This design was run with a modified .lib file in place of the original IHP SG13G2 PDK's. Gate delays, capacitances and power were changed (see the excerpt below), so these are not the results of the original IHP SG13G2. The PDK's .lef, .gds and wire RC files are unchanged.

--- src/rtl/clock_pkg.sv ---
// Shared types and default timing constants for the clock-setting front ends
// (seconds, minutes and hours controllers).
package clock_pkg;

  typedef enum logic [2:0] {
    IDLE   = 3'd0,
    STEP   = 3'd1,
    WAIT   = 3'd2,
    STEP_R = 3'd3,
    REPEAT = 3'd4,
    LOCK   = 3'd5
  } set_state_t;

  localparam int unsigned CLK_FREQ_HZ_DEF    = 32'd50_000_000;
  localparam int unsigned DEBOUNCE_CYC_DEF   = 32'd1_000_000;
  localparam int unsigned REPEAT_DLY_CYC_DEF = 32'd25_000_000;
  localparam int unsigned REPEAT_CYC_DEF     = 32'd5_000_000;

  // A counter that stops at n-1 needs $clog2(n) bits; keep at least one bit.
  function automatic int unsigned cnt_width(input int unsigned n);
    return (n < 32'd2) ? 32'd1 : $clog2(n);
  endfunction

endpackage

--- src/rtl/btn_debounce.sv ---
// Two-flop synchroniser plus stability counter for one raw push-button.
// db_nxt is the level db takes at the next edge, letting the caller prepare one cycle ahead.
module btn_debounce
  import clock_pkg::*;
#(
  parameter int unsigned DEBOUNCE_CYC = DEBOUNCE_CYC_DEF
) (
  input  logic clk,
  input  logic rst_n,
  input  logic btn_i,
  output logic db,
  output logic db_nxt
);

  localparam int unsigned   CW       = cnt_width(DEBOUNCE_CYC);
  localparam logic [CW-1:0] CNT_LAST = CW'(DEBOUNCE_CYC - 32'd1);

  logic          sync1_q;
  logic          sync2_q;
  logic          db_q;
  logic          db_d;
  logic [CW-1:0] cnt_q;
  logic [CW-1:0] cnt_d;

  // The level only follows the synced input after it has disagreed for DEBOUNCE_CYC cycles in a row.
  always_comb begin
    cnt_d = cnt_q;
    db_d  = db_q;
    if (sync2_q != db_q) begin
      if (cnt_q == CNT_LAST) begin
        db_d  = sync2_q;
        cnt_d = '0;
      end else begin
        cnt_d = cnt_q + CW'(1);
      end
    end else begin
      cnt_d = '0;
    end
  end

  always_ff @(posedge clk or negedge rst_n) begin
    if (!rst_n) begin
      sync1_q <= 1'b0;
      sync2_q <= 1'b0;
      db_q    <= 1'b0;
      cnt_q   <= '0;
    end else begin
      sync1_q <= btn_i;
      sync2_q <= sync1_q;
      db_q    <= db_d;
      cnt_q   <= cnt_d;
    end
  end

  assign db     = db_q;
  assign db_nxt = db_d;

endmodule

--- src/rtl/sec_tick_ctrl.sv ---
// Seconds-counter front end: 1 Hz step pulses in RUN, debounced button steps with
// auto-repeat in SET, plus the registered up/down direction for count_second.
module sec_tick_ctrl
  import clock_pkg::*;
#(
  parameter int unsigned CLK_FREQ_HZ    = CLK_FREQ_HZ_DEF,
  parameter int unsigned DEBOUNCE_CYC   = DEBOUNCE_CYC_DEF,
  parameter int unsigned REPEAT_DLY_CYC = REPEAT_DLY_CYC_DEF,
  parameter int unsigned REPEAT_CYC     = REPEAT_CYC_DEF
) (
  input  logic clk,
  input  logic rst_n,
  input  logic run,
  input  logic btn_up,
  input  logic btn_down,
  output logic en_s,
  output logic up,
  output logic down
);

  localparam int unsigned   PW         = cnt_width(CLK_FREQ_HZ);
  localparam int unsigned   DW         = cnt_width(REPEAT_DLY_CYC);
  localparam int unsigned   RW         = cnt_width(REPEAT_CYC);
  localparam logic [PW-1:0] PRESC_LAST = PW'(CLK_FREQ_HZ - 32'd1);
  localparam logic [DW-1:0] DLY_LAST   = DW'(REPEAT_DLY_CYC - 32'd1);
  localparam logic [RW-1:0] RATE_LAST  = RW'(REPEAT_CYC - 32'd1);

  logic          db_up_s;
  logic          db_dn_s;
  logic          db_up_nxt_s;
  logic          db_dn_nxt_s;
  logic          rise_up_s;
  logic          rise_dn_s;
  logic          nxt_rise_up_s;
  logic          nxt_rise_dn_s;
  logic          held_s;
  logic          other_s;

  logic [PW-1:0] presc_q,    presc_d;
  logic [DW-1:0] dly_q,      dly_d;
  logic [RW-1:0] rate_q,     rate_d;
  set_state_t    state_q,    state_d;
  logic          prev_up_q,  prev_up_d;
  logic          prev_dn_q,  prev_dn_d;
  logic          run_prev_q, run_prev_d;
  logic          en_s_q,     en_s_d;
  logic          up_q,       up_d;
  logic          down_q,     down_d;

  btn_debounce #(.DEBOUNCE_CYC(DEBOUNCE_CYC)) u_db_up (
    .clk    (clk),
    .rst_n  (rst_n),
    .btn_i  (btn_up),
    .db     (db_up_s),
    .db_nxt (db_up_nxt_s)
  );

  btn_debounce #(.DEBOUNCE_CYC(DEBOUNCE_CYC)) u_db_dn (
    .clk    (clk),
    .rst_n  (rst_n),
    .btn_i  (btn_down),
    .db     (db_dn_s),
    .db_nxt (db_dn_nxt_s)
  );

  assign rise_up_s     = db_up_s & ~prev_up_q;
  assign rise_dn_s     = db_dn_s & ~prev_dn_q;
  assign nxt_rise_up_s = db_up_nxt_s & ~db_up_s;
  assign nxt_rise_dn_s = db_dn_nxt_s & ~db_dn_s;
  assign held_s        = up_q ? db_up_s : db_dn_s;
  assign other_s       = up_q ? db_dn_s : db_up_s;

  // Prescaler, SET FSM and next values of the registered outputs.
  always_comb begin
    presc_d    = presc_q;
    dly_d      = dly_q;
    rate_d     = rate_q;
    state_d    = state_q;
    up_d       = up_q;
    down_d     = down_q;
    en_s_d     = 1'b0;
    prev_up_d  = db_up_s;
    prev_dn_d  = db_dn_s;
    run_prev_d = run;
    if (run) begin
      state_d = IDLE;
      dly_d   = '0;
      rate_d  = '0;
      up_d    = 1'b1;
      down_d  = 1'b0;
      if (!run_prev_q || (presc_q == PRESC_LAST)) begin
        presc_d = '0;
      end else begin
        presc_d = presc_q + PW'(1);
      end
      en_s_d = (presc_d == PRESC_LAST);
    end else begin
      presc_d = '0;
      if (run_prev_q) begin
        // A button already down when SET is entered must be released before it counts.
        state_d = (db_up_s || db_dn_s) ? LOCK : IDLE;
      end else begin
        case (state_q)
          IDLE: begin
            if (rise_up_s && rise_dn_s) begin
              state_d = LOCK;
            end else if (rise_up_s || rise_dn_s) begin
              state_d = STEP;
            end else begin
              state_d = IDLE;
            end
          end
          STEP: begin
            state_d = WAIT;
            dly_d   = '0;
          end
          WAIT: begin
            if (!held_s || other_s) begin
              state_d = LOCK;
            end else if (dly_q == DLY_LAST) begin
              state_d = STEP_R;
            end else begin
              dly_d = dly_q + DW'(1);
            end
          end
          STEP_R: begin
            state_d = REPEAT;
            rate_d  = '0;
          end
          REPEAT: begin
            if (!held_s || other_s) begin
              state_d = LOCK;
            end else if (rate_q == RATE_LAST) begin
              state_d = STEP_R;
            end else begin
              rate_d = rate_q + RW'(1);
            end
          end
          LOCK: begin
            if (!db_up_s && !db_dn_s) begin
              state_d = IDLE;
            end else begin
              state_d = LOCK;
            end
          end
          default: begin
            state_d = IDLE;
          end
        endcase
      end
      // Latch the direction one cycle before the STEP pulse so it is settled when en_s rises.
      if ((state_d == IDLE) && (nxt_rise_up_s ^ nxt_rise_dn_s)) begin
        up_d   = nxt_rise_up_s;
        down_d = nxt_rise_dn_s;
      end else begin
        up_d   = up_q;
        down_d = down_q;
      end
      en_s_d = (state_d == STEP) || (state_d == STEP_R);
    end
  end

  // run_prev resets to 1 so reset release with run=1 behaves as an already-running prescaler.
  always_ff @(posedge clk or negedge rst_n) begin
    if (!rst_n) begin
      presc_q    <= '0;
      dly_q      <= '0;
      rate_q     <= '0;
      state_q    <= IDLE;
      prev_up_q  <= 1'b0;
      prev_dn_q  <= 1'b0;
      run_prev_q <= 1'b1;
      en_s_q     <= 1'b0;
      up_q       <= 1'b1;
      down_q     <= 1'b0;
    end else begin
      presc_q    <= presc_d;
      dly_q      <= dly_d;
      rate_q     <= rate_d;
      state_q    <= state_d;
      prev_up_q  <= prev_up_d;
      prev_dn_q  <= prev_dn_d;
      run_prev_q <= run_prev_d;
      en_s_q     <= en_s_d;
      up_q       <= up_d;
      down_q     <= down_d;
    end
  end

  assign en_s = en_s_q;
  assign up   = up_q;
  assign down = down_q;

endmodule
--- config.mk ---
export PLATFORM = ihp-sg13g2
export DESIGN_NAME = sec_tick_ctrl
export DESIGN_NICKNAME = d
export VERILOG_FILES = /design/src/rtl/clock_pkg.sv /design/src/rtl/btn_debounce.sv /design/src/rtl/sec_tick_ctrl.sv
export SDC_FILE = /design/constraint.sdc
export NUM_CORES = 1
export LEC_CHECK = 0
export BUFFER_PORTS_ARGS = -buffer_cell sg13g2_buf_2
export CORE_AREA = 18 18 202 132
export CTS_CLUSTER_DIAMETER = 80
export DETAILED_ROUTE_END_ITERATION = 12
export DIE_AREA = 0 0 220 150
export HOLD_SLACK_MARGIN = 0.1
export LIB_FILES = /design/modified/sg13g2_stdcell_typ_1p20V_25C.lib
export MAX_ROUTING_LAYER = Metal4
export PLACE_DENSITY_LB_ADDON = 0.25
export SLEW_MARGIN = 20
export SYNTH_ARGS = -nofsm -noshare
export SYNTH_HDL_FRONTEND = slang
export SYNTH_SLANG_ARGS = --single-unit
--- constraint.sdc ---
create_clock -name clk -period 4.47 [get_ports clk]
set_clock_uncertainty 0.15 [all_clocks]
set_input_delay 0.2235 -clock clk [delete_from_list [all_inputs] [get_ports clk]]
set_output_delay 0.2235 -clock clk [all_outputs]
set_load 0.05 [all_outputs]
--- ihp-sg13g2_excerpts/config.mk ---
# Some lines of ihp-sg13g2/config.mk
# A value set with ?= is a default, which the design's own settings replace.
export DONT_USE_CELLS += \
sg13g2_lgcp_1 \
sg13g2_sighold \
sg13g2_slgcp_1 \
sg13g2_dfrbp_2
export CORE_MARGIN ?= 17.5
export PLACE_DENSITY ?= 0.65
export MIN_ROUTING_LAYER    ?= Metal2
export MAX_ROUTING_LAYER    ?= Metal5
--- ihp-sg13g2_excerpts/tech.lef ---
# Some lines of ihp-sg13g2/lef/sg13g2_tech.lef
LAYER Metal2
  TYPE ROUTING ;
  DIRECTION VERTICAL ;
  PITCH 0.48 ;
  WIDTH 0.20 ;
END Metal2
LAYER Metal3
  TYPE ROUTING ;
  DIRECTION HORIZONTAL ;
  PITCH 0.42 ;
  WIDTH 0.20 ;
END Metal3
LAYER Metal4
  TYPE ROUTING ;
  DIRECTION VERTICAL ;
  PITCH 0.48 ;
  WIDTH 0.20 ;
END Metal4
LAYER Metal5
  TYPE ROUTING ;
  DIRECTION HORIZONTAL ;
  PITCH 0.42 ;
  WIDTH 0.20 ;
END Metal5
# Some lines of ihp-sg13g2/lef/sg13g2_stdcell.lef
SITE CoreSite
  CLASS CORE ;
  SIZE 0.48 BY 3.78 ;
END CoreSite
--- ihp-sg13g2_excerpts/setRC.tcl ---
# Some lines of ihp-sg13g2/setRC.tcl
# kohm/um and pF/um, for estimates until the routed wires are extracted.
set_layer_rc -layer Metal2 -resistance 2.53519E-03 -capacitance 1.69121E-04
set_layer_rc -layer Metal3 -resistance 1.54329E-03 -capacitance 1.82832E-04
set_layer_rc -layer Metal4 -resistance 6.31424E-04 -capacitance 1.66454E-04
set_layer_rc -layer Metal5 -resistance 6.84051E-04 -capacitance 8.57431E-05
set_wire_rc -signal -resistance 2.07259E-03 -capacitance 1.73072E-04
set_wire_rc -clock -resistance 2.48603E-03 -capacitance 1.44812E-04
--- ihp-sg13g2_excerpts/modified/cells.lib ---
/* modified .lib (not the original values) */
/* Excerpt of the modified library that the flow read. It holds, for a selection of cell families,
   the type with the most total area after synthesis (run 1). It also covers part of the worst setup
   path after layout (run 1). Delay tables are given for some arcs of that path, cut to the rows and
   columns near its slews and loads. Of an arc's conditions, only those that set its delay on the
   path are kept. The other tables are samples, cut to their first index points. Other cells,
   attributes and tables are omitted. */
/* /design/modified/sg13g2_stdcell_typ_1p20V_25C.lib (modified) */
library (sg13g2_stdcell_typ_1p20V_25C) {
  delay_model : table_lookup;
  capacitive_load_unit (1,pf);
  leakage_power_unit : "1pW";
  time_unit : "1ns";
  voltage_unit : "1V";
  nom_voltage : 1.2;
  power_lut_template (POWER_7x7ds1) {
    variable_1 : input_transition_time;
    variable_2 : total_output_net_capacitance;
  }
  lu_table_template (TIMING_DELAY_7x7ds1) {
    variable_1 : input_net_transition;
    variable_2 : total_output_net_capacitance;
  }
  power_lut_template (passive_POWER_7x1ds1) {
    variable_1 : input_transition_time;
  }
  cell (sg13g2_a21oi_1) {
    area : 9.072;
    cell_leakage_power : 82.4234;
    pin (Y) {
      direction : "output";
      function : "!((A1*A2)+B1)";
    }
    pin (A1) {
      direction : "input";
      capacitance : 0.0029235;
    }
    pin (A2) {
      direction : "input";
      capacitance : 0.00295801;
    }
    pin (B1) {
      direction : "input";
      capacitance : 0.00279194;
    }
  }
  cell (sg13g2_a221oi_1) {
    area : 14.5152;
    pin (Y) {
      direction : "output";
      function : "!((A1*A2)+(B1*B2)+C1)";
      timing () {
        related_pin : "A2";
        timing_sense : negative_unate;
        timing_type : combinational;
        when : "(A1 * B1 * !B2 * !C1)";
        cell_rise (TIMING_DELAY_7x7ds1) {
          index_1 ("0.0966, 0.174");
          index_2 ("0.001, 0.0234");
          values ( \
            "0.10571, 0.24836", \
            "0.120309, 0.264988" \
          );
        }
      }
    }
    pin (A1) {
      direction : "input";
      capacitance : 0.00287755;
    }
    pin (A2) {
      direction : "input";
      capacitance : 0.0029124;
    }
    pin (B1) {
      direction : "input";
      capacitance : 0.00283679;
    }
    pin (B2) {
      direction : "input";
      capacitance : 0.00292997;
    }
    pin (C1) {
      direction : "input";
      capacitance : 0.00277022;
    }
  }
  cell (sg13g2_and4_1) {
    area : 14.5152;
    cell_leakage_power : 139.756;
    pin (X) {
      direction : "output";
      function : "(A*B*C*D)";
      timing () {
        related_pin : "A";
        timing_sense : positive_unate;
        timing_type : combinational;
        cell_rise (TIMING_DELAY_7x7ds1) {
          index_1 ("0.0186, 0.0966, 0.174");
          index_2 ("0.001, 0.0234");
          values ( \
            "0.117196, 0.202549", \
            "0.148176, 0.234235", \
            "0.173478, 0.260482" \
          );
        }
      }
    }
    pin (A) {
      direction : "input";
      capacitance : 0.00255935;
    }
    pin (B) {
      direction : "input";
      capacitance : 0.00269545;
    }
    pin (C) {
      direction : "input";
      capacitance : 0.00269049;
    }
    pin (D) {
      direction : "input";
      capacitance : 0.00269908;
    }
  }
  cell (sg13g2_buf_1) {
    area : 7.2576;
    cell_leakage_power : 109.214;
    pin (X) {
      direction : "output";
      function : "A";
      timing () {
        related_pin : "A";
        timing_sense : positive_unate;
        timing_type : combinational;
        cell_rise (TIMING_DELAY_7x7ds1) {
          index_1 ("0.0186, 0.0966");
          index_2 ("0.001, 0.0234, 0.039");
          values ( \
            "0.0387667, 0.0899457, 0.123935", \
            "0.06472, 0.116398, 0.150443" \
          );
        }
      }
    }
    pin (A) {
      direction : "input";
      capacitance : 0.00248973;
    }
  }
  cell (sg13g2_dfrbpq_1) {
    area : 48.9888;
    cell_leakage_power : 571.778;
    pin (Q) {
      direction : "output";
      function : "IQ";
      timing () {
        related_pin : "CLK";
        timing_sense : non_unate;
        timing_type : rising_edge;
        cell_rise (TIMING_DELAY_7x7ds1) {
          index_1 ("0.0186, 0.0966");
          index_2 ("0.0234, 0.039");
          values ( \
            "0.190538, 0.22779", \
            "0.223344, 0.260695" \
          );
        }
      }
    }
    pin (CLK) {
      direction : "input";
      capacitance : 0.00351749;
      internal_power () {
        rise_power (passive_POWER_7x1ds1) {
          index_1 ("0.0186, 0.0966, 0.174");
          values ( \
            "0.00817463, 0.00788877, 0.00790831" \
          );
        }
      }
    }
    pin (D) {
      direction : "input";
      capacitance : 0.00180292;
    }
    pin (RESET_B) {
      direction : "input";
      capacitance : 0.00646006;
    }
    ff (IQ,IQN) {
      clear : "RESET_B'";
      clocked_on : "CLK";
      next_state : "D";
    }
  }
  cell (sg13g2_inv_1) {
    area : 5.4432;
    cell_leakage_power : 60.4831;
    pin (Y) {
      direction : "output";
      function : "!(A)";
      timing () {
        related_pin : "A";
        timing_sense : negative_unate;
        timing_type : combinational;
        cell_rise (TIMING_DELAY_7x7ds1) {
          index_1 ("0.0186, 0.0966");
          index_2 ("0.001, 0.0234, 0.039");
          values ( \
            "0.024472, 0.101027, 0.152483", \
            "0.0474017, 0.151581, 0.205087" \
          );
        }
      }
    }
    pin (A) {
      direction : "input";
      capacitance : 0.00335492;
    }
  }
  cell (sg13g2_mux2_1) {
    area : 18.144;
    cell_leakage_power : 231.559;
    pin (X) {
      direction : "output";
      function : "(!S*A0)+(S*A1)";
      timing () {
        related_pin : "S";
        timing_sense : negative_unate;
        timing_type : combinational;
        when : "(A0 * !A1)";
        cell_fall (TIMING_DELAY_7x7ds1) {
          index_1 ("0.174, 0.3294");
          index_2 ("0.001, 0.0234, 0.039");
          values ( \
            "0.15268, 0.204731, 0.233485", \
            "0.176788, 0.228913, 0.257588" \
          );
        }
      }
    }
    pin (A0) {
      direction : "input";
      capacitance : 0.00364252;
    }
    pin (A1) {
      direction : "input";
      capacitance : 0.00377884;
    }
    pin (S) {
      direction : "input";
      capacitance : 0.00661591;
    }
  }
  cell (sg13g2_nand2_1) {
    area : 7.2576;
    cell_leakage_power : 79.6207;
    pin (Y) {
      direction : "output";
      function : "!(A*B)";
    }
    pin (A) {
      direction : "input";
      capacitance : 0.00398258;
    }
    pin (B) {
      direction : "input";
      capacitance : 0.00410981;
    }
  }
  cell (sg13g2_nand4_1) {
    area : 10.8864;
    pin (Y) {
      direction : "output";
      function : "!(A*B*C*D)";
      timing () {
        related_pin : "D";
        timing_sense : negative_unate;
        timing_type : combinational;
        cell_fall (TIMING_DELAY_7x7ds1) {
          index_1 ("0.3294, 0.6408");
          index_2 ("0.001, 0.0234, 0.039");
          values ( \
            "0.14639, 0.339854, 0.461344", \
            "0.180129, 0.405482, 0.535297" \
          );
        }
      }
    }
    pin (A) {
      direction : "input";
      capacitance : 0.00396202;
    }
    pin (B) {
      direction : "input";
      capacitance : 0.00415427;
    }
    pin (C) {
      direction : "input";
      capacitance : 0.00418012;
    }
    pin (D) {
      direction : "input";
      capacitance : 0.00413909;
    }
  }
  cell (sg13g2_nor2_1) {
    area : 7.2576;
    cell_leakage_power : 68.8265;
    pin (Y) {
      direction : "output";
      function : "!(A+B)";
      timing () {
        related_pin : "B";
        timing_sense : negative_unate;
        timing_type : combinational;
        cell_fall (TIMING_DELAY_7x7ds1) {
          index_1 ("0.174, 0.3294");
          index_2 ("0.001, 0.0234");
          values ( \
            "0.0627251, 0.177281", \
            "0.0791996, 0.236393" \
          );
        }
      }
      internal_power () {
        related_pin : "B";
        rise_power (POWER_7x7ds1) {
          index_1 ("0.0186, 0.0966");
          index_2 ("0.001, 0.0234, 0.039");
          values ( \
            "0.00145998, 0.00173305, 0.00173469", \
            "0.00140546, 0.0015675, 0.00159072" \
          );
        }
      }
    }
    pin (A) {
      direction : "input";
      capacitance : 0.00322312;
    }
    pin (B) {
      direction : "input";
      capacitance : 0.0030942;
    }
  }
  cell (sg13g2_nor4_2) {
    area : 21.7728;
    pin (Y) {
      direction : "output";
      function : "!(A+B+C+D)";
      timing () {
        related_pin : "C";
        timing_sense : negative_unate;
        timing_type : combinational;
        cell_rise (TIMING_DELAY_7x7ds1) {
          index_1 ("0.0186, 0.0966");
          index_2 ("0.001, 0.0468");
          values ( \
            "0.105213, 0.421482", \
            "0.13244, 0.451523" \
          );
        }
      }
    }
    pin (A) {
      direction : "input";
      capacitance : 0.00610441;
    }
    pin (B) {
      direction : "input";
      capacitance : 0.00606019;
    }
    pin (C) {
      direction : "input";
      capacitance : 0.00601238;
    }
    pin (D) {
      direction : "input";
      capacitance : 0.00586601;
    }
  }
  cell (sg13g2_o21ai_1) {
    area : 9.072;
    cell_leakage_power : 122.841;
    pin (Y) {
      direction : "output";
      function : "!((A1+A2)*B1)";
      timing () {
        related_pin : "A1";
        timing_sense : negative_unate;
        timing_type : combinational;
        cell_rise (TIMING_DELAY_7x7ds1) {
          index_1 ("0.0186, 0.0966");
          index_2 ("0.001, 0.0234, 0.039");
          values ( \
            "0.0808782, 0.270589, 0.400491", \
            "0.115371, 0.309799, 0.440043" \
          );
        }
      }
    }
    pin (A1) {
      direction : "input";
      capacitance : 0.00364127;
    }
    pin (A2) {
      direction : "input";
      capacitance : 0.00360785;
    }
    pin (B1) {
      direction : "input";
      capacitance : 0.0034664;
    }
  }
  cell (sg13g2_or2_1) {
    area : 9.072;
    cell_leakage_power : 66.6391;
    pin (X) {
      direction : "output";
      function : "(A+B)";
      timing () {
        related_pin : "A";
        timing_sense : positive_unate;
        timing_type : combinational;
        cell_rise (TIMING_DELAY_7x7ds1) {
          index_1 ("0.0186, 0.0966");
          index_2 ("0.001, 0.0234, 0.039");
          values ( \
            "0.0467844, 0.101543, 0.137592", \
            "0.0776302, 0.132823, 0.168917" \
          );
        }
      }
    }
    pin (A) {
      direction : "input";
      capacitance : 0.00283906;
    }
    pin (B) {
      direction : "input";
      capacitance : 0.00264169;
    }
  }
  cell (sg13g2_xnor2_1) {
    area : 14.5152;
    cell_leakage_power : 177.238;
    pin (Y) {
      direction : "output";
      function : "!(A^B)";
      timing () {
        related_pin : "A";
        timing_sense : non_unate;
        timing_type : combinational;
        cell_rise (TIMING_DELAY_7x7ds1) {
          index_1 ("0.0186, 0.0966, 0.174");
          index_2 ("0.001, 0.0234");
          values ( \
            "0.0630995, 0.216241", \
            "0.0950478, 0.253556", \
            "0.114895, 0.285786" \
          );
        }
      }
      internal_power () {
        related_pin : "B";
        rise_power (POWER_7x7ds1) {
          index_1 ("0.0186, 0.0966");
          index_2 ("0.001, 0.0234");
          values ( \
            "0.00604554, 0.00602042", \
            "0.00578928, 0.00590909" \
          );
        }
      }
    }
    pin (A) {
      direction : "input";
      capacitance : 0.00663371;
    }
    pin (B) {
      direction : "input";
      capacitance : 0.00600421;
    }
  }
}
Results with the modified .lib:
# ---- Use of the excerpt's cells after synthesis (run 1)
# lib_cell n area_um2
set synth_cells_by_type {}
lappend synth_cells_by_type {dfrbpq_1 129 6319.6}
lappend synth_cells_by_type {nor2_1 121 878.2}
lappend synth_cells_by_type {xnor2_1 52 754.8}
lappend synth_cells_by_type {nand2_1 47 341.1}
lappend synth_cells_by_type {nand4_1 28 304.8}
lappend synth_cells_by_type {buf_1 31 225.0}
lappend synth_cells_by_type {o21ai_1 23 208.7}
lappend synth_cells_by_type {a21oi_1 20 181.4}
lappend synth_cells_by_type {and4_1 12 174.2}
lappend synth_cells_by_type {inv_1 30 163.3}
lappend synth_cells_by_type {mux2_1 6 108.9}
lappend synth_cells_by_type {or2_1 11 99.8}
lappend synth_cells_by_type {a221oi_1 2 29.0}
lappend synth_cells_by_type {nor4_2 1 21.8}
lappend synth_cells_by_type {{other types (18)} 199 2229.8}
lappend synth_cells_by_type {total 712 12040.3}

# ---- Cell delays on the worst setup path of the routed design (run 1)
# Extracted parasitics: loads include the wires, and delays are computed at the effective capacitance, not at the whole load.
dict set report layout_path_start {
  path_type {reg-to-reg}
  launch_clk_at_ns 0.2822
}
# lib_cell pins edges input_wire_delay_ns in_slew_ns fanout output_load_pF cell_delay_ns t_out_ns
set layout_path_arcs {}
lappend layout_path_arcs {dfrbpq_1 {CLK -> Q} {rise -> rise} 0.0000 0.0189 6 0.0290 0.2038 0.4861}
lappend layout_path_arcs {nand3_1 {A -> Y} {rise -> fall} 0.0002 0.1059 6 0.0292 0.2459 0.7322}
lappend layout_path_arcs {nor4_1 {A -> Y} {fall -> rise} 0.0003 0.2473 3 0.0170 0.4207 1.1532}
lappend layout_path_arcs {nand4_1 {D -> Y} {rise -> fall} 0.0002 0.3869 1 0.0054 0.1922 1.3456}
lappend layout_path_arcs {a221oi_1 {A2 -> Y} {fall -> rise} 0.0000 0.1390 2 0.0164 0.2124 1.5580}
lappend layout_path_arcs {nor2_1 {B -> Y} {rise -> fall} 0.0003 0.1868 2 0.0113 0.1185 1.6768}
lappend layout_path_arcs {nor4_2 {C -> Y} {fall -> rise} 0.0001 0.0843 2 0.0191 0.2538 1.9307}
lappend layout_path_arcs {mux2_1 {S -> X} {rise -> fall} 0.0003 0.2464 1 0.0028 0.1680 2.0989}
dict set report layout_path_end {
  arrival_ns 2.0990
  required_time_ns 4.5016
  path_slack_ns 2.4026
}

Results with the modified .lib:
==> results of run 1 <==
-- layout by cell type (no fill, tap or decap), drive strengths merged, types with 12 or more instances in the layout --
cell type / Yosys / routed
dfrbpq: 129 / 129
nor2: 122 / 122
buf: 37 / 96
xnor2: 52 / 52
nand2: 47 / 47
xor2: 44 / 44
nand3: 36 / 36
inv: 30 / 31
nand4: 28 / 28
nor3: 27 / 27
o21ai: 23 / 23
a21oi: 20 / 20
nor4: 18 / 18
nand2b: 14 / 14
and4: 12 / 12
nor2b: 12 / 12
-- through the flow --
step / area, um^2 / power, mW / instances / hold slack (ps) / setup WS, ps
after floorplan: 12000 / 1.21 / 712 / 8.35 / 2670
after global placement: 12100 / 1.24 / 722 / 17.1 / 2550
after detailed placement: 12100 / 1.25 / 722 / 22.7 / 2480
after global routing: 13700 / 2.49 / 778 / 120 / 2280
after CTS: 13700 / 2.42 / 778 / 120 / 2440
final: 13700 / 2.41 / 778 / 116 / 2400
-- area by class of cell --
cell class / count / area share [%]
Clock inverter: 1 / 0.0397
Sequential cell: 129 / 46.1
Timing Repair Buffer: 53 / 3.29
Clock buffer: 49 / 11.0
Multi-Input combinational cell: 516 / 38.4
Inverter: 30 / 1.19
-- layer usage --
layer	global-route usage (%)	wire, um	vias up
Metal3	12.9	8400	106
Metal5	-	0	-
Metal4	0	463	0
Metal1	-	-	2631
Metal2	19.8	9700	2283
-- critical path: cells and delay by family, from the launching register on --
family | cells | cell delay, ps
compound gates | 1 | 210
flops | 1 | 200
mux | 1 | 170
simple gates | 5 | 1230
-- worst min path at each step --
stage / startpoint / endpoint / cells past startpoint
2_1_floorplan: u_db_dn.sync1_q$_DFF_PN0_ / u_db_dn.sync2_q$_DFF_PN0_ / 0
3_3_place_gp: u_db_up.sync1_q$_DFF_PN0_ / u_db_up.sync2_q$_DFF_PN0_ / 0
3_5_place_dp: u_db_up.sync1_q$_DFF_PN0_ / u_db_up.sync2_q$_DFF_PN0_ / 0
4_1_cts: presc_q[0]$_DFF_PN0_ / presc_q[0]$_DFF_PN0_ / 1
5_1_grt: btn_down / u_db_dn.sync1_q$_DFF_PN0_ / 2
6_report: presc_q[0]$_DFF_PN0_ / presc_q[0]$_DFF_PN0_ / 1
-- power groups by stage --
stage / clock [mW] / sequential, mW / combinational [mW]
2_1_floorplan: 0 / 1.18 / 0.0298
3_5_place_dp: 0 / 1.18 / 0.0636
5_1_grt: 1.24 / 1.18 / 0.0729
6_report: 1.17 / 1.18 / 0.0657
4_1_cts: 1.18 / 1.18 / 0.0664
3_3_place_gp: 0 / 1.18 / 0.0612
-- registers in the layout, summed over array words and instances, names as in the netlist, 3 cells and up --
signal         cells
presc_q           26
dly_q             25
state_q            3
u_db_dn.cnt_q     20
u_db_up.cnt_q     20
rate_q            23
-- logic make-up (layout without fill, tap and decap cells) --
group / count (synthesis) / count (layout)
buffers and inverters: 67 / 133
AO/OA/AOI/OAI: 51 / 51
flip-flops: 129 / 129
multiplexers: 6 / 6
XOR/XNOR: 96 / 96
AND/OR/NAND/NOR: 363 / 363
==> impl_metrics.toml, run 1 <==
[outcome]
status = "complete, but fails checks"
violations = "fanout limit"

[clocking]
cts_buffer_depth = 3
cts_made_buffers = 49
postCtsHoldBufs = 6
cts-root-buf = "buf_8"
clock-sinks = 129
post_cts_setup_buffer_count = 0
clk_latency_ps = 290
postCtsResizedCells = 0
clkSlewWorstSetupHoldPaths_ps = 20
h-tree-depth = 5
tritoncts = "built"

[power_and_ir_drop]
combinational_share_of_power_pct = 2.7
ir_worst_vdd_v = 0.00264
pwr-share-seq_pct = 48.8
total_switching_power_mw = 0.529
p_leak_nw = 487
power.switching_fraction_pct = 21.9
power.internal_mw = 1.88
p_clk_share_pct = 48.5
p_per_area_mw_per_mm2 = 176

[layout]
multi_input_comb_area_mm2 = 0.00527
fill_cells = 894
post_route_cells_drive_above_1_share_pct = 8.10
post-route-util_pct = 68.2
antenna_cells = 0
layout-area-overhead-vs-synth_pct = 13.9
layout.nets = 784
area.sequential_mm2 = 0.00632

[global_routing]
grt_overflow_total = 0
grt_pass1_vias = 5326
global_route_wire_length_before_repair_um = 31500
grt.total_usage_pct = 11.1
maximum_number_of_pins_on_one_net_before_global_route_repair = 17
antenna_found_initial = 0

[timing]
unrepaired_setup_endpoints_after_global_routing = "false"
crit_share_post_route_pct = 46.2
achievable-frequency_mhz = 484
hold_viol = 0
worst-slew-pin-transition_ps = 451
setup_viol = 0
drv_fanout = 1
tns_ps = 0
report.final.slew_viol_count = 0
max_slew_margin_pct = 82.0
fin_crit_ps = 2070

[synth]
netlist_top_cells_area = "dfrbpq_1 52%, nor2_1 7.3%, xnor2_1 6.3%, xor2_1 5.3%, nand2_1 2.8%"
most_frequently_used_cell_type_in_the_post_synthesis_netlist = "dfrbpq_1"
yosys-mux-area-fraction_pct = 0.904
yosys_warnings = 1
synth.avg_cell_area_um2 = 16.9
compound_gate_fraction_of_synth_area_pct = 4.08
yosys_register_bits = 129
syn_area_mm2 = 0.0120
synth.cells.most_frequent = "129 x dfrbpq_1, 121 x nor2_1, 52 x xnor2_1"
synth.largest_area_cell = "dfrbpq_1"
yosys.area_share.xor_xnor_pct = 11.6
synthesis.instances = 712
ys_types = 32
yosysTopAreaCellShare_pct = 52.5
synth_fp_nets = 717
synthSimpleGateAreaFrac_pct = 27.2
yosysSeqAreaShare_pct = 52.5
combinational_family_with_the_most_area_after_synthesis = "simple AND/OR/NAND/NOR gates"
synthFlopType = "dfrbpq_1"

[setup_path]
regToRegStartpoint = "rate_q[0]$_DFFE_PN0P_"
timing.rr.end = "down$_DFFE_PN0P_"
cp-endpoint = "down$_DFFE_PN0P_"
crit_start = "rate_q[0]$_DFFE_PN0P_"
critical_path_arrival_ps = 2100
worst_setup_path_start_kind = "flop"
cp.required_ps = 4500
crit_path_end_kind = "flop"
rrSetupSlack_ps = 2400
critical_path.max_fanout = 6
reg2reg_depth = 7
timing.critical_path.slowest_stage_cell = "nor4_1"
max_stage_delay_ps = 420
cp_cell_sequence = "nand3_1 > nor4_1 > nand4_1 > a221oi_1 > nor2_1 > nor4_2 > mux2_1"
worst-setup-path-type = "reg2reg"

[floorplan]
number_of_standard_cell_rows_in_the_floorplan = 29
initial_core_utilization_pct = 59.9
die_w_um = 220
dieHeight_um = 150
top_level_port_count = 8
tapCellCount = 0
floorplan.core_area_mm2 = 0.0201
die_area_mm2 = 0.0330

[flow_run]
total_of_max_cap_violations = 0

[drt]
drt_first_iter_violations = 273
detail_route.wirelength_um = 18600
detail_route.wl_per_cell_um = 23.9
viasPerCell = 6.45
final_routed_drc_violation_total = 0
dr_total_vias = 5020
firstDrtPassIters = 4
ant_nets = 0

[placed_design]
place.port_buffers = 7
place_hpwl_um = 13100
routabilityCongestion = 0.548

[hold_path]
hp_class = "reg2reg"
(Power assumes the default switching activity.)
==> run 2: changes to the inputs <==
- ABC_AREA: default -> 1
- CORE_AREA: 18 18 202 132 -> 18 18 206 134
- DIE_AREA: 0 0 220 150 -> 0 0 224 152
- clock period: 4.47 -> 1.78 ns (I/O delays scaled with it)
Results with the modified .lib:
==> run 2 against run 1 <==
Compared with the run above: the flow finishes with violations (fanout limit, setup timing); sequential share of layout area decreased by 8.3 points; clock power grew to 2.6 times the previous value; combinational power rose to 3.7 times the previous value; routed wire length rose by 47%; non-clock buffer count increased by 298; via count increased by 40%; utilization increased by 11 points; register-to-register slack got worse by 2700 ps; cell area is 23% higher; final cell count grew 52%; area after synthesis is 3.1% lower; critical endpoint is now en_s$_DFF_PN0_; largest cell class unchanged.
==> impl_metrics.toml, run 2 <==
[synth]
yosys_register_bits = 129
synthesis.instances = 782
yosys_warnings = 1
synth.largest_area_cell = "dfrbpq_1"
yosysSeqAreaShare_pct = 54.2
syn_area_mm2 = 0.0117
synth_fp_nets = 787
synth.cells.most_frequent = "141 x inv_1, 129 x dfrbpq_1, 119 x nor2_1"
synth.avg_cell_area_um2 = 14.9
most_frequently_used_cell_type_in_the_post_synthesis_netlist = "inv_1"
yosysTopAreaCellShare_pct = 54.2
ys_types = 30
synthFlopType = "dfrbpq_1"
netlist_top_cells_area = "dfrbpq_1 54%, nor2_1 7.4%, inv_1 6.6%, nor3_1 5.3%, nand2_1 4.2%"

[setup_path]
critical_path.max_fanout = 3
critical_path.top_delay_family = "simple AND/OR/NAND/NOR gates"
timing.critical_path.slowest_stage_cell = "nor3_2"
cp.required_ps = 1810
worst_setup_path_start_kind = "flop"
crit_path_end_kind = "flop"
worst-setup-path-type = "reg2reg"
critical_path_arrival_ps = 2150
cell_type_with_the_highest_occurrence_count_on_the_critical_path = "nor3_2"
max_stage_delay_ps = 170
cp_cell_sequence = "nand3_1 > nor3_2 > nand2_2 > nor3_2 > nand3_1 > nand2b_2 > nor2_2 > buf_1 > buf_2 > nand2_2 > buf_2 > nor2b_2 > nor2_2 > nor3_2 > nand4_1 > nand2_1"
crit_buf_inv = 3

[drt]
ant_nets = 0
dr_total_vias = 7009
viasPerCell = 5.94
detail_route.wirelength_um = 27200
drt_first_iter_violations = 448
final_routed_drc_violation_total = 0
firstDrtPassIters = 5
detail_route.wl_per_cell_um = 23.1

[timing]
fin_crit_ps = 2120
achievable-frequency_mhz = 471
fin_worst_hold_slack_ps = 107
worst-slew-pin-transition_ps = 415
report.final.slew_viol_count = 0
post-route-worst-setup-slack_ps = -343
crit_share_post_route_pct = 119
setup_viol = 39
unrepaired_setup_endpoints_after_global_routing = "true"
hold_viol = 0
max_slew_margin_pct = 83.5
drv_fanout = 1

[layout]
post_route_cells_drive_above_1_share_pct = 27.9
layout.nets = 1180
finalNonFillerCells = 1179
layout-area-overhead-vs-synth_pct = 44.0
fill_cells = 746
most_common_cell_after_layout_fill_and_taps_aside = "buf_1"
mostFrequentLayoutCells = "265 x buf_1, 114 x dfrbpq_1, 112 x inv_1"
antenna_cells = 0
largest_register_ffs = 26
largest_registers = "presc_q (26), dly_q (25), rate_q (23)"
postLayoutCellArea_mm2 = 0.0168
top_register = "presc_q"

[power_and_ir_drop]
p_leak_nw = 427
p_per_area_mw_per_mm2 = 371
ir_worst_vdd_v = 0.00784

[floorplan]
top_level_port_count = 8
floorplan.core_area_mm2 = 0.0213
number_of_standard_cell_rows_in_the_floorplan = 30
tapCellCount = 0
die_area_mm2 = 0.0340
dieHeight_um = 152
initial_core_utilization_pct = 54.8
die_w_um = 224

[hold_path]
hp_class = "in2async"

[clocking]
cts-root-buf = "buf_8"
clk_latency_ps = 290
h-tree-depth = 5
clock-sinks = 129
cts_made_buffers = 49
cts_buffer_depth = 3
clkSlewWorstSetupHoldPaths_ps = 20
tritoncts = "built"

[placed_design]
cells_after_dpl = 965
placedInstanceArea_mm2 = 0.0132
routabilityCongestion = 0.557
place_hpwl_um = 14900
place.port_buffers = 7

[global_routing]
antenna_found_initial = 0
global_route_wire_length_before_repair_um = 43200
grt.total_usage_pct = 14.5
grt_pass1_vias = 6922
maximum_number_of_pins_on_one_net_before_global_route_repair = 17
grt_overflow_total = 0

[outcome]
status = "complete, but fails checks"
violations = "fanout limit, setup timing"

[flow_run]
total_of_max_cap_violations = 0
==> run 2: changes by cell type after synthesis, sizes merged, moves of 11 or more <==
cell,previous run,this run
nand4,28,17
and4,12,0
a21oi,20,51
buf,37,9
nor3,27,71
inv,30,144
nand2,47,77
xor2,44,7
xnor2,52,8
==> run 2: path summary, 6_finish.rpt <==
kind                                        startpoint                           to  slack [ps]  cells after the start
setup reg to reg                  presc_q[1]$_DFF_PN0_               en_s$_DFF_PN0_        -340                     16
setup / recovery                  presc_q[1]$_DFF_PN0_               en_s$_DFF_PN0_        -340                     16
min in group clk           u_db_dn.cnt_q[17]$_DFF_PN0_  u_db_dn.cnt_q[17]$_DFF_PN0_         110                      2
hold / removal                                   rst_n        presc_q[22]$_DFF_PN0_         110                      2
hold reg to reg            u_db_dn.cnt_q[17]$_DFF_PN0_  u_db_dn.cnt_q[17]$_DFF_PN0_         110                      2
max in group asynchronous                        rst_n       rate_q[18]$_DFFE_PN0P_         800                      5
==> run 2: cells by family after synthesis <==
logic type,after synthesis,share of synthesized area (%)
simple gates,396,29.3
mux,1,0.155
compound gates,88,7.15
buf+inv,153,7.36
xor+xnor,15,1.87
flops,129,54.2
==> run 2: report_power, final <==
group	internal [mW]	switching (mW)	total [mW]
Combinational	0.0615	0.179	0.241
Sequential	2.95	0.0175	2.97
Clock	1.78	1.26	3.03
==> run 2: layout make-up <==
type,count,area [um^2],share of cell area [%]
clock buffers,54,1540,9.17
multi-input cells,500,5080,30.2
clock inverters,1,5.44,0.0324
flip-flops and latches,129,6350,37.8
repair buffers,351,2960,17.6
inverters,144,869,5.17
==> run 2: what timing repair did <==
| item | 4_1_cts | 5_1_grt |
|---|---|---|
| endpoints found under the hold margin | 49 | 0 |
| pin swaps | 40 | 65 |
| endpoints found under the setup margin | 41 | 91 |
| setup buffers | 201 | 86 |
| gates resized for setup | 44 | 171 |
| hold buffers | 8 | 0 |
==> run 2: routing by layer <==
metal	global-route usage, %	wire length (um)
Metal2	28.4	14500
Metal3	14.5	10600
Metal4	0.593	2220
Metal5	-	0
==> run 2: through the flow <==
| stage | worst slack [ps] | utilization, % | setup TNS, ps | total power [mW] |
|---|---|---|---|---|
| floorplan | -293 | - | -3110 | 3.07 |
| global placement | -50.9 | 62.0 | -330 | 3.17 |
| detailed placement | -172 | 62.0 | -2150 | 3.18 |
| CTS | -145 | 76.8 | -2850 | 6.19 |
| global route | -462 | 78.9 | -12250 | 6.43 |
| finish | -343 | 78.9 | -5730 | 6.24 |
==> run 3: changes to the inputs <==
- CORE_AREA: 18 18 206 134 -> 18 18 240 155
- DIE_AREA: 0 0 224 152 -> 0 0 258 173
Results with the modified .lib:
==> run 3 against run 2 <==
Compared with the run above: the run still ends with fanout limit, setup timing unresolved; combinational power down 3%; worst hold slack worse by 0.67 ps; sequential cell count unchanged; first-iteration DRC count down 54%; global-route usage down 5.1 points; critical path depth up 3; count of clock-buffer cells in the layout down 2; total power down 0.58%; sequential share of layout area up 1.2 points; final cell count down 3.9%; register-to-register slack better by 100 ps; sequential power about the same; largest cell class unchanged.
==> impl_metrics.toml, run 3 (synthesis results as in run 2) <==
[power_and_ir_drop]
ir_worst_vdd_v = 0.00566
p_per_area_mw_per_mm2 = 381
p_leak_nw = 959
pwr-share-seq_pct = 47.8
total_switching_power_mw = 1.42
power.internal_mw = 4.78
fin_total_pwr_mw = 6.20
power.switching_fraction_pct = 22.9
p_clk_share_pct = 48.4
combinational_share_of_power_pct = 3.8

[timing]
worst-slew-pin-transition_ps = 348
max_slew_margin_pct = 86.1
drv_fanout = 1
achievable-frequency_mhz = 495
post-route-worst-setup-slack_ps = -241
fin_worst_hold_slack_ps = 107
setup_viol = 32
crit_share_post_route_pct = 114
unrepaired_setup_endpoints_after_global_routing = "true"
report.final.slew_viol_count = 0
fin_crit_ps = 2020
hold_viol = 0
tns_ps = -2450

[floorplan]
floorplan.core_area_mm2 = 0.0302
die_w_um = 258
dieHeight_um = 173
top_level_port_count = 8
die_area_mm2 = 0.0446
tapCellCount = 0
initial_core_utilization_pct = 38.7
number_of_standard_cell_rows_in_the_floorplan = 36

[drt]
detail_route.wirelength_um = 22900
dr_total_vias = 6109
highest_layer = "Metal4"
wl_metal3_um = 10700
firstDrtPassIters = 4
ant_nets = 0
detail_route.wl_per_cell_um = 20.2
wl_metal4_um = 383
viasPerCell = 5.39
detail_route.wirelength.metal2_um = 11800
drt_first_iter_violations = 204
final_routed_drc_violation_total = 0

[global_routing]
grt_pass1_vias = 6486
grt.total_usage_pct = 9.36
maximum_number_of_pins_on_one_net_before_global_route_repair = 17
global_route_wire_length_before_repair_um = 36900
grt_overflow_total = 0
antenna_found_initial = 0

[clocking]
cts_buffer_depth = 3
clkSlewWorstSetupHoldPaths_ps = 20
clock-sinks = 129
clk_latency_ps = 290
tritoncts = "built"
cts_made_buffers = 49
h-tree-depth = 5
cts-root-buf = "buf_8"

[flow_run]
total_of_max_cap_violations = 0

[setup_path]
rrSetupSlack_ps = -240
timing.rr.end = "u_db_dn.cnt_q[19]$_DFF_PN0_"
worst_setup_path_start_kind = "flop"
regToRegStartpoint = "u_db_dn.cnt_q[0]$_DFF_PN0_"
cp.required_ps = 1810
critical_path_arrival_ps = 2060
crit_path_end_kind = "flop"
reg2reg_depth = 19
critical_path.max_fanout = 3
worst-setup-path-type = "reg2reg"

[layout]
layout.nets = 1136
post-route-util_pct = 54.0
finalNonFillerCells = 1133
mostFrequentLayoutCells = "248 x buf_1, 121 x inv_1, 115 x dfrbpq_1"
largest_registers = "presc_q (26), dly_q (25), rate_q (23)"
most_common_cell_after_layout_fill_and_taps_aside = "buf_1"
layout-area-overhead-vs-synth_pct = 39.6
antenna_cells = 0
top_register = "presc_q"
largest_register_ffs = 26
post_route_cells_drive_above_1_share_pct = 25.2
postLayoutCellArea_mm2 = 0.0163

[placed_design]
cells_after_dpl = 963
placement.setup.worst_slack_ps = -121
place.port_buffers = 7
placedInstanceArea_mm2 = 0.0132
place_hpwl_um = 14500
routabilityCongestion = 0.546

[hold_path]
hp_class = "reg2reg"
hold_path.startpoint = "u_db_up.cnt_q[18]$_DFF_PN0_"
timing.hold.worst_endpoint = "u_db_up.cnt_q[19]$_DFF_PN0_"
worstHoldPathCells = 2

[outcome]
status = "complete, but fails checks"
violations = "fanout limit, setup timing"
## run 3: layout make-up
cell class | count | area, um^2
clock inverter | 1 | 5.44
multi-input combinational | 500 | 5050
inverter | 144 | 846
sequential | 129 | 6340
clock buffer | 52 | 1530
fill | 1691 | 13900
timing repair buffer | 307 | 2520
## run 3: how the worst max path moves through the flow
stage / start / to / slack, ps
after detailed placement: u_db_dn.cnt_q[1]$_DFF_PN0_ / u_db_dn.cnt_q[19]$_DFF_PN0_ / -120
after global routing: u_db_dn.cnt_q[0]$_DFF_PN0_ / u_db_dn.cnt_q[19]$_DFF_PN0_ / -430
after global placement: u_db_dn.cnt_q[1]$_DFF_PN0_ / u_db_dn.cnt_q[18]$_DFF_PN0_ / -150
final: u_db_dn.cnt_q[0]$_DFF_PN0_ / u_db_dn.cnt_q[19]$_DFF_PN0_ / -240
after CTS: u_db_dn.cnt_q[1]$_DFF_PN0_ / u_db_dn.cnt_q[19]$_DFF_PN0_ / -120
after floorplan: u_db_dn.cnt_q[1]$_DFF_PN0_ / u_db_dn.cnt_q[18]$_DFF_PN0_ / -290
## run 3: per-layer routing
metal | GRT usage (%) | up-vias
Metal1 | - | 3326
Metal5 | - | -
Metal2 | 15.0 | 2713
Metal3 | 12.2 | 70
Metal4 | 0.239 | 0
## run 3: power groups by stage
stage | Clock (mW) | Sequential [mW] | Combinational [mW]
after floorplan | 0 | 2.99 | 0.0790
after global placement | 0 | 2.98 | 0.198
after detailed placement | 0 | 2.98 | 0.199
after CTS | 3.02 | 2.96 | 0.211
after global routing | 3.19 | 2.97 | 0.259
final | 3.00 | 2.97 | 0.234
## run 3: repair_timing
item	in CTS	in global routing
setup endpoints to repair	38	83
hold buffers	9	0
endpoints found under the hold margin	41	0
resized for setup	31	135
pin swaps	34	65
setup buffers	103	56
## run 3: worst max-delay path, stage by stage (launching register included)
cell and delay [ps]:
dfrbpq_2 160, nand2_2 60, nor2b_2 80, nand2_2 70, buf_1 70, nor2b_2 90, nand2_2 80, nor2b_2 100
nand2_2 80, nor2_2 90, nand3_1 90, nand2b_2 130, nor2_2 80, nand3_1 110, nor2_2 130, inv_4 60
nor3_2 100, nand2b_1 100, nand2_1 50, inv_1 40
